===== src/rtl/lsp_quant_pkg.sv =====
// Shared constants, state encoding and helpers for the scalar LSP codebook search.
// LSP_CB_SEARCH_SQERR_EN selects the squared-error metric (one extra pipeline stage).
package lsp_quant_pkg;

  localparam int N      = 32;
  localparam int IDXW   = 4;
  localparam int NUM_CB = 10;

  localparam logic [N-1:0] ERR_MAX = 32'hFFFF_FFFF;

  localparam int CB_SIZE [0:NUM_CB-1] = '{16, 16, 16, 16, 16, 16, 16, 8, 8, 4};

`ifdef LSP_CB_SEARCH_SQERR_EN
  localparam int ERR_LAT = 1;
`else
  localparam int ERR_LAT = 0;
`endif

  // Cycles spent in DRAIN waiting for the last entry to reach the comparator.
  localparam int DRAIN_CYC = 1 + ERR_LAT;

  typedef enum logic [1:0] {
    ST_IDLE   = 2'd0,
    ST_ISSUE  = 2'd1,
    ST_DRAIN  = 2'd2,
    ST_FINISH = 2'd3
  } state_e;

  function automatic logic [3:0] clamp_sel(input logic [3:0] sel);
    return (sel > 4'd9) ? 4'd9 : sel;
  endfunction

  function automatic logic [IDXW-1:0] last_addr(input logic [3:0] sel);
    logic [IDXW-1:0] r;
    r = '0;
    for (int i = 0; i < NUM_CB; i++) begin
      if (sel == 4'(i)) r = IDXW'(CB_SIZE[i] - 1);
    end
    return r;
  endfunction

endpackage


===== src/rtl/lsp_err_calc.sv =====
// Error metric for one codebook entry: |cb - target| saturated, or under
// LSP_CB_SEARCH_SQERR_EN a registered (cb - target)^2 in Q.16 with saturation.
module lsp_err_calc
  import lsp_quant_pkg::*;
(
  input  logic            clk,
  input  logic            rst,
  input  logic            in_valid,
  input  logic [IDXW-1:0] in_idx,
  input  logic [N-1:0]    cb,
  input  logic [N-1:0]    target,
  output logic            out_valid,
  output logic [IDXW-1:0] out_idx,
  output logic [N-1:0]    err
);

  logic signed [N:0] diff;
  logic [N:0]        mag;

  assign diff = $signed({cb[N-1], cb}) - $signed({target[N-1], target});
  assign mag  = diff[N] ? (N+1)'(-diff) : (N+1)'(diff);

`ifdef LSP_CB_SEARCH_SQERR_EN
  logic [2*N+1:0]  sq;
  logic [N-1:0]    sq_sat;
  logic            valid_q, valid_d;
  logic [IDXW-1:0] idx_q, idx_d;
  logic [N-1:0]    err_q, err_d;

  assign sq     = {{(N+1){1'b0}}, mag} * {{(N+1){1'b0}}, mag};
  // Drop 16 fraction bits of the Q.32 product; anything above bit N+15 overflows.
  assign sq_sat = (|sq[2*N+1:N+16]) ? ERR_MAX : sq[N+15:16];

  always_comb begin
    valid_d = in_valid;
    idx_d   = in_idx;
    err_d   = sq_sat;
  end

  always_ff @(posedge clk) begin
    if (rst) begin
      valid_q <= 1'b0;
      idx_q   <= '0;
      err_q   <= '0;
    end else begin
      valid_q <= valid_d;
      idx_q   <= idx_d;
      err_q   <= err_d;
    end
  end

  assign out_valid = valid_q;
  assign out_idx   = idx_q;
  assign err       = err_q;
`else
  logic unused_clk_rst;

  assign unused_clk_rst = clk ^ rst;
  assign out_valid      = in_valid;
  assign out_idx        = in_idx;
  assign err            = mag[N] ? ERR_MAX : mag[N-1:0];
`endif

endmodule


===== src/rtl/lsp_cb_search.sv =====
// Scalar LSP quantiser search: sweeps one codebook through cbselect and returns the
// nearest entry. LSP_CB_SEARCH_SQERR_EN switches to squared error (+1 cycle latency).
module lsp_cb_search
  import lsp_quant_pkg::*;
(
  input  logic            clk,
  input  logic            rst,
  input  logic            start,
  input  logic [3:0]      cb_sel_in,
  input  logic [N-1:0]    target,
  output logic [3:0]      cb_select,
  output logic [IDXW-1:0] cb_addr,
  input  logic [N-1:0]    cb_data,
  output logic            busy,
  output logic            done,
  output logic [IDXW-1:0] best_index,
  output logic [N-1:0]    best_error
);

  state_e          state_q, state_d;
  logic [3:0]      sel_q, sel_d;
  logic [IDXW-1:0] addr_q, addr_d;
  logic [IDXW-1:0] last_q, last_d;
  logic [N-1:0]    tgt_q, tgt_d;
  logic [1:0]      drain_q, drain_d;

  logic            s1_valid_q, s1_valid_d;
  logic [IDXW-1:0] s1_idx_q, s1_idx_d;
  logic [N-1:0]    s1_data_q, s1_data_d;

  logic [IDXW-1:0] run_idx_q, run_idx_d;
  logic [N-1:0]    run_err_q, run_err_d;
  logic [IDXW-1:0] best_index_q, best_index_d;
  logic [N-1:0]    best_error_q, best_error_d;

  logic            e_valid;
  logic [IDXW-1:0] e_idx;
  logic [N-1:0]    e_err;

  lsp_err_calc u_err (
    .clk       (clk),
    .rst       (rst),
    .in_valid  (s1_valid_q),
    .in_idx    (s1_idx_q),
    .cb        (s1_data_q),
    .target    (tgt_q),
    .out_valid (e_valid),
    .out_idx   (e_idx),
    .err       (e_err)
  );

  always_comb begin
    state_d      = state_q;
    sel_d        = sel_q;
    addr_d       = addr_q;
    last_d       = last_q;
    tgt_d        = tgt_q;
    drain_d      = drain_q;
    s1_valid_d   = 1'b0;
    s1_idx_d     = s1_idx_q;
    s1_data_d    = s1_data_q;
    run_idx_d    = run_idx_q;
    run_err_d    = run_err_q;
    best_index_d = best_index_q;
    best_error_d = best_error_q;

    // Entry 0 seeds the running minimum; strict less-than keeps the lowest index on ties.
    if (e_valid && ((e_idx == '0) || (e_err < run_err_q))) begin
      run_idx_d = e_idx;
      run_err_d = e_err;
    end

    case (state_q)
      ST_IDLE: begin
        if (start) begin
          sel_d   = clamp_sel(cb_sel_in);
          last_d  = last_addr(clamp_sel(cb_sel_in));
          tgt_d   = target;
          addr_d  = '0;
          state_d = ST_ISSUE;
        end
      end
      ST_ISSUE: begin
        s1_valid_d = 1'b1;
        s1_idx_d   = addr_q;
        s1_data_d  = cb_data;
        if (addr_q == last_q) begin
          drain_d = '0;
          state_d = ST_DRAIN;
        end else begin
          addr_d = addr_q + IDXW'(1);
        end
      end
      ST_DRAIN: begin
        // The last compare resolves in this cycle, so publish its outcome directly.
        if (drain_q == 2'(DRAIN_CYC - 1)) begin
          best_index_d = run_idx_d;
          best_error_d = run_err_d;
          state_d      = ST_FINISH;
        end else begin
          drain_d = drain_q + 2'd1;
        end
      end
      ST_FINISH: state_d = ST_IDLE;
      default:   state_d = ST_IDLE;
    endcase
  end

  always_ff @(posedge clk) begin
    if (rst) begin
      state_q      <= ST_IDLE;
      sel_q        <= '0;
      addr_q       <= '0;
      last_q       <= '0;
      tgt_q        <= '0;
      drain_q      <= '0;
      s1_valid_q   <= 1'b0;
      s1_idx_q     <= '0;
      s1_data_q    <= '0;
      run_idx_q    <= '0;
      run_err_q    <= '0;
      best_index_q <= '0;
      best_error_q <= '0;
    end else begin
      state_q      <= state_d;
      sel_q        <= sel_d;
      addr_q       <= addr_d;
      last_q       <= last_d;
      tgt_q        <= tgt_d;
      drain_q      <= drain_d;
      s1_valid_q   <= s1_valid_d;
      s1_idx_q     <= s1_idx_d;
      s1_data_q    <= s1_data_d;
      run_idx_q    <= run_idx_d;
      run_err_q    <= run_err_d;
      best_index_q <= best_index_d;
      best_error_q <= best_error_d;
    end
  end

  assign cb_select  = sel_q;
  assign cb_addr    = addr_q;
  assign busy       = (state_q == ST_ISSUE) || (state_q == ST_DRAIN);
  assign done       = (state_q == ST_FINISH);
  assign best_index = best_index_q;
  assign best_error = best_error_q;

endmodule


===== config.mk =====
export PLATFORM = asap7
export DESIGN_NAME = lsp_cb_search
export DESIGN_NICKNAME = d
export VERILOG_FILES = /design/src/rtl/lsp_quant_pkg.sv /design/src/rtl/lsp_err_calc.sv /design/src/rtl/lsp_cb_search.sv
export SDC_FILE = /design/constraint.sdc
export NUM_CORES = 1
export LEC_CHECK = 0
export BUFFER_PORTS_ARGS = -buffer_cell BUFx2_ASAP7_75t_R
export CAP_MARGIN = 10
export CORE_MARGIN = 0.5
export CORE_UTILIZATION = 40
export CORNER = WC
export CTS_BUF_LIST = BUFx2_ASAP7_75t_R
export DETAILED_ROUTE_END_ITERATION = 7
export MAX_ROUTING_LAYER = M5
export PLACE_DENSITY = 0.65
export SLEW_MARGIN = 20
export SYNTH_ARGS = -nofsm -noshare
export SYNTH_HDL_FRONTEND = slang
export SYNTH_SLANG_ARGS = --single-unit

===== constraint.sdc =====
# times in ps, capacitances in fF
create_clock -name clk -period 1538 [get_ports clk]
set_input_delay 307.6 -clock clk [delete_from_list [all_inputs] [get_ports clk]]
set_output_delay 307.6 -clock clk [all_outputs]
set_load 1 [all_outputs]

==> results.toml, run 1 <==
[pwr]
p_sw_frac = 0.4293
power_frac_clock = 0.080
power.leakage_nw = 2204
power_switching_w = 0.0002607
comb_power_share = 0.698
p_int_w = 0.0003443
power-per-cell-area_nw_per_um2 = 3243
ir_worst_vdd_mv = 1.037
pwr-share-seq = 0.222

[sta]
finalSetupViolations = 0
period_minus_slack_ps = 1443
hold_slack_ps = 84.48
hold_viol = 0
slew_headroom = 0.2470
fmax_ghz = 0.6929
setup_tns_ps = 0
slew_violations = 0
setup_slack_ps = 94.76
worst_pin_slew_ps = 241.0
finalCritPeriodShare = 0.9384
skew_ps = 13.55
rsz0062_at_grt = "false"

[worst_setup_path]
cp-end-kind = "flip-flop"
crit_type = "reg2reg"
reg2regPathDepth = 26
required_ps = 1650
crit_family = "compound AO/OA/AOI/OAI gates"
cp_common_cell = "OA211x2"
crit_cells = 26
critPathMaxStageDelay_ps = 125
startpoint_type = "flip-flop"
critPathBufInv = 3
cp.arrival_ps = 1556
cp_max_fo = 23
slowest_stage = "DFFHQNx1"

[clock_tree]
postCtsSetupRepairBufs = 0
cts_root_buf = "BUFx2"
cts_buffers = 17
cts_hold_buf = 0
cts_resized = 0
clk_latency_ps = 140
path_clk_slew_ps = 68
cts_max_level = 4
cts_tree = "done"
clock_sinks = 156
cts_buffer_depth = 2

[route]
drt_first_iter_violations = 426
first_pass_iters = 4
routed_wl_um = 3990
vias = 13381
routedWlPerCell_um = 2.415
ant_nets = 0
route.detailed.drc = 0
post_drt_via_cell_ratio = 8.100

[floorplan]
core_area_sq_um = 456.1
initial_core_util = 0.4040
dieHeight_um = 22.46
pin_count = 117
placementRows = 79
fp.dieW_um = 22.46
design.die.area_sq_um = 504.6

[min_path]
holdPathStages = 1
hold_path_class = "reg2reg"

[logic_synthesis]
async_flop_share = 0
synth_warnings = 1
yosysSeqAreaShare = 0.2469
syn_area_per_cell_sq_um = 0.1211
postSynthCellCount = 1522
syn_nets = 1595
ys_seq_elements = 156
ys_types = 44
synth-main-ff-cell = "DFFHQNx1"
syn_area_sq_um = 184.3

[status]
status = "finished, final reports clean"

[placement]
portBuffers = 116
dp_hpwl_um = 2997
post-place-ws_ps = 115.7
globalplace.congestion = 0.6178

[grt]
grt_overflow = 0
track_usage = 0.1219
grt_first_pass_wirelength_um = 6185
grt_max_degree = 79
grt_pass1_vias = 11839

[layout]
antenna_cells = 0
seqCellArea_sq_um = 45.50
num-fill-cells = 2256
final_nets = 1555
layout-drive-gt1-share = 0.4244
area.growth.synth_to_final_pct = 1.606
multi_input_area_sq_um = 117.3

[run]
drv_cap = 0
kinds of logic after synthesis:
family                     after synthesis  share of synthesized area
DFF                                    156                     0.2469
AOI/OAI and AO/OA                      450                     0.3118
xor gates and xnor gates                92                    0.08023
and+or+nand+nor                        467                     0.2329
buffers and inverters                  342                     0.1167
adders and majority gates               15                    0.01147
placed cells by master (no fill, tap or decap), drive strengths merged, types with 21 or more instances in the layout:
cell,instances
BUF,157
INV,157
DFFHQN,156
OA211,134
OR3,97
AND2,78
NAND2,67
XNOR2,55
OA21,54
NOR2,52
AO21,52
OR2,45
AND4,45
AND3,42
AO221,41
OAI21,41
XOR2,37
AO22,24
OA31,21
synthesized netlist by cell type (18+ instances only):
cell / count / area, sq um
OA211x2: 134 / 15.63
AND4x1: 45 / 4.593
INVx1: 142 / 6.211
AND2x2: 78 / 6.823
BUFx3: 27 / 2.362
AO221x1: 41 / 5.978
BUFx2: 164 / 11.96
OA21x2: 54 / 5.511
OA31x2: 21 / 4.593
AO32x1: 18 / 2.100
NOR2x1: 52 / 4.549
XNOR2x2: 53 / 8.500
NAND2x1: 66 / 5.774
OAI21x1: 41 / 4.782
OR3x1: 97 / 8.486
DFFHQNx1: 156 / 45.49
AOI21x1: 20 / 2.333
AO21x1: 52 / 4.549
XOR2x2: 37 / 5.934
AO22x1: 24 / 3.149
OR2x2: 45 / 3.937
AND3x1: 42 / 3.674
state kept, by name, summed over array words and instances (netlist names):
signal / flops
cb_select: 4
best_index: 4
s1_data_q: 32
best_error: 32
state_q: 2
drain_q: 2
tgt_q: 32
last_q: 3
cb_addr: 4
s1_idx_q: 4
s1_valid_q: 1
run_err_q: 32
run_idx_q: 4
final timing paths:
| path | startpoint | end | slack [ps] |
|---|---|---|---|
| max reg2reg | tgt_q[5]$_SDFFE_PP0P_ | run_err_q[27]$_SDFF_PP0_ | 95 |
| min | last_q[1]$_SDFFE_PP0P_ | last_q[1]$_SDFFE_PP0P_ | 84 |
| max | tgt_q[5]$_SDFFE_PP0P_ | run_err_q[27]$_SDFF_PP0_ | 95 |
| min reg2reg | last_q[1]$_SDFFE_PP0P_ | last_q[1]$_SDFFE_PP0P_ | 84 |
power groups by stage:
stage | sequential [W] | combinational (W) | clock, W
after CTS | 0.000135 | 0.000420 | 0.0000494
after detailed placement | 0.000139 | 0.000419 | 0
after global placement | 0.000139 | 0.000414 | 0
after global routing | 0.000136 | 0.000442 | 0.0000524
final | 0.000135 | 0.000424 | 0.0000488
after floorplan | 0.000135 | 0.000388 | 0
worst register-to-register path: cells and delay by family (launching register included):
kind | cells | stage delay [ps]
compound gates | 13 | 579
simple gates | 5 | 271
buf+inv | 3 | 189
fa+ha+maj | 4 | 171
flops | 1 | 125
xor+xnor | 1 | 83
metrics by stage:
step                utilization  cells  cell area, sq um   power, W
global placement         0.4027   1615             183.7  0.0005529
global route             0.4105   1652             187.2  0.0006304
floorplan                     -   1522             184.3  0.0005232
CTS                      0.4088   1648             186.4  0.0006044
finish                   0.4105   1652             187.2  0.0006072
detailed placement       0.4036   1617             184.1  0.0005581
cell type report:
cell class | instances | area share
clock buffers | 20 | 0.007787
well taps | 158 | 0.02461
inverters | 146 | 0.03481
clock inverters | 11 | 0.004828
flip-flops and latches | 156 | 0.2430
multi-input cells | 1024 | 0.6264
repair buffers | 137 | 0.05856
per-layer routing:
layer / part of all wire / vias up / wire length, um / GRT usage
M7: 0 / - / 0 / -
M6: 0 / 0 / 0 / -
M5: 0.016 / 0 / 65 / 0.01764
M4: 0.064 / 87 / 257 / 0.01636
M3: 0.47 / 634 / 1891 / 0.1806
M2: 0.44 / 7373 / 1775 / 0.2421
M1: - / 5287 / - / -
Power figures use the tool's default switching activity.
==> run 2, diff against run 1 <==
--- a/config.mk
+++ b/config.mk
@@ -5,15 +5,15 @@
 export SDC_FILE = /design/constraint.sdc
 export NUM_CORES = 1
 export LEC_CHECK = 0
-export BUFFER_PORTS_ARGS = -buffer_cell BUFx2_ASAP7_75t_R
 export CAP_MARGIN = 10
 export CORE_MARGIN = 0.5
 export CORE_UTILIZATION = 40
 export CORNER = WC
 export CTS_BUF_LIST = BUFx2_ASAP7_75t_R
 export DETAILED_ROUTE_END_ITERATION = 7
+export DONT_BUFFER_PORTS = 1
 export MAX_ROUTING_LAYER = M5
-export PLACE_DENSITY = 0.65
+export PLACE_DENSITY = 0.63
 export SLEW_MARGIN = 20
 export SYNTH_ARGS = -nofsm -noshare
 export SYNTH_HDL_FRONTEND = slang
==> run 2 against run 1 <==
Against the previous run: fmax barely moved; via count fell by 4.1%; clock skew fell by 0.30 ps; core utilization fell by 2.0 points; die area did not move; design area fell by 4.9%; setup slack got worse by 0.22 ps; flip-flop and latch count did not move; critical path type unchanged; highest routed layer unchanged.
==> results.toml, run 2 (synthesis results as in run 1) <==
[route]
ant_nets = 0
wl_m4_um = 287
m3_length_um = 1777
first_pass_iters = 6
wl_m2_um = 1741
routedWlPerCell_um = 2.580
routed_wl_um = 3953
drt_first_iter_violations = 417
top_layer = "M5"
vias = 12832
post_drt_via_cell_ratio = 8.376
route.detailed.drc = 0

[grt]
track_usage = 0.1220
grt_max_degree = 71
grt_overflow = 0
grt_first_pass_wirelength_um = 6111
grt_pass1_vias = 11219

[sta]
finalSetupViolations = 0
period_minus_slack_ps = 1443
worst_pin_slew_ps = 254.0
setup_tns_ps = 0
slew_violations = 0
slew_headroom = 0.2061
rsz0062_at_grt = "false"
skew_ps = 13.26
finalCritPeriodShare = 0.9385
hold_viol = 0
fmax_ghz = 0.6928

[layout]
finalNonFillerCells = 1532
num-fill-cells = 2261
layout-drive-gt1-share = 0.3741
layout_common_cells = "155 x DFFHQNx1, 140 x INVx1, 134 x OA211x2"
seqCellArea_sq_um = 45.50
mostFrequentLayoutCell = "DFFHQNx1"
antenna_cells = 0
area.growth.synth_to_final_pct = -3.331
multi_input_area_sq_um = 117.3
final_nets = 1434

[floorplan]
design.die.area_sq_um = 504.6
pin_count = 117
core_area_sq_um = 456.1
dieHeight_um = 22.46
fp.dieW_um = 22.46
placementRows = 79
initial_core_util = 0.4040

[clock_tree]
cts_resized = 0
cts_hold_buf = 0
postCtsSetupRepairBufs = 0
path_clk_slew_ps = 69
cts_root_buf = "BUFx2"
clock_sinks = 156
cts_buffers = 17
clk_latency_ps = 139
cts_max_level = 4
cts_buffer_depth = 2
cts_tree = "done"

[worst_setup_path]
reg2reg_from = "s1_data_q[3]$_SDFFE_PP0P_"
critPathMaxStageDelay_ps = 131
crit_family = "compound AO/OA/AOI/OAI gates"
startpoint_type = "flip-flop"
cp.arrival_ps = 1559
cp-end-kind = "flip-flop"
reg2regPathDepth = 25
cp_max_fo = 44
timing.rr.end = "best_error[0]$_SDFFE_PP0P_"
required_ps = 1654
rrSetupSlack_ps = 95
critPathBufInv = 3
crit_type = "reg2reg"
slowest_stage = "DFFHQNx1"

[placement]
dp_hpwl_um = 2971
place_inst = 1500
globalplace.congestion = 0.6240
portBuffers = 0

[pwr]
power-per-cell-area_nw_per_um2 = 3359
power.leakage_nw = 2015
ir_worst_vdd_mv = 0.9904

[min_path]
hold_path_class = "reg2reg"
holdPathStages = 1
min_to = "last_q[1]$_SDFFE_PP0P_"
hp-start = "last_q[1]$_SDFFE_PP0P_"

[status]
status = "finished, final reports clean"

[run]
drv_cap = 0
-- run 2: cell count changes in the layout (fill, tap and decap cells not counted), sizes merged --
cell	change
INV	+2
BUF	-123
CKINVDC	+1
-- run 2: worst max-delay path by stage --
| stage | from | cells past startpoint | endpoint |
|---|---|---|---|
| floorplan | tgt_q[5]$_SDFFE_PP0P_ | 26 | best_error[22]$_SDFFE_PP0P_ |
| global placement | tgt_q[5]$_SDFFE_PP0P_ | 25 | best_error[0]$_SDFFE_PP0P_ |
| detailed placement | tgt_q[5]$_SDFFE_PP0P_ | 25 | best_error[0]$_SDFFE_PP0P_ |
| CTS | s1_data_q[3]$_SDFFE_PP0P_ | 25 | best_index[0]$_SDFFE_PP0P_ |
| global route | s1_data_q[3]$_SDFFE_PP0P_ | 27 | run_err_q[8]$_SDFF_PP0_ |
| finish | s1_data_q[3]$_SDFFE_PP0P_ | 25 | best_error[0]$_SDFFE_PP0P_ |
-- run 2: area by class of cell --
cell class,instances,share of cell area
clock buffers,18,0.007366
flip-flops and latches,156,0.2554
multi-input cells,1024,0.6584
clock inverters,14,0.007857
inverters,146,0.03650
repair buffers,16,0.008594
well taps,158,0.02586
-- run 2: metrics by stage --
stage	hold slack (ps)	utilization	setup WS, ps	cell area (sq um)	total power [W]
global placement	82.52	0.3838	135.5	175.1	0.0005457
floorplan	81.57	-	220.4	184.3	0.0005232
detailed placement	83.85	0.3846	116.7	175.4	0.0005497
CTS	82.39	0.3906	102.7	178.1	0.0005976
finish	83.36	0.3906	94.55	178.1	0.0005984
global route	84.43	0.3906	65.04	178.1	0.0006236
-- run 2: metal layers --
metal | vias to the layer above | track usage
M1 | 5045 | -
M2 | 7112 | 0.2386
M3 | 586 | 0.1696
M4 | 89 | 0.02542
M5 | 0 | 0.02781
M6 | 0 | -
M7 | - | -
-- run 2: report_power, final --
part | internal, W | total, W | leakage (nW) | switching (W)
combinational | 0.000208 | 0.000413 | 1560 | 0.000203
sequential | 0.000118 | 0.000135 | 416 | 0.0000170
clock | 0.0000133 | 0.0000500 | 35.8 | 0.0000367
total | 0.000340 | 0.000598 | 2020 | 0.000257
-- run 2: worst reg2reg max path: cells and delay by family (launching register included) --
family	cells	stage delay (ps)
simple gates	5	254
compound gates	12	587
buf+inv	3	213
xor+xnor	1	47
fa+ha+maj	4	191
flops	1	131
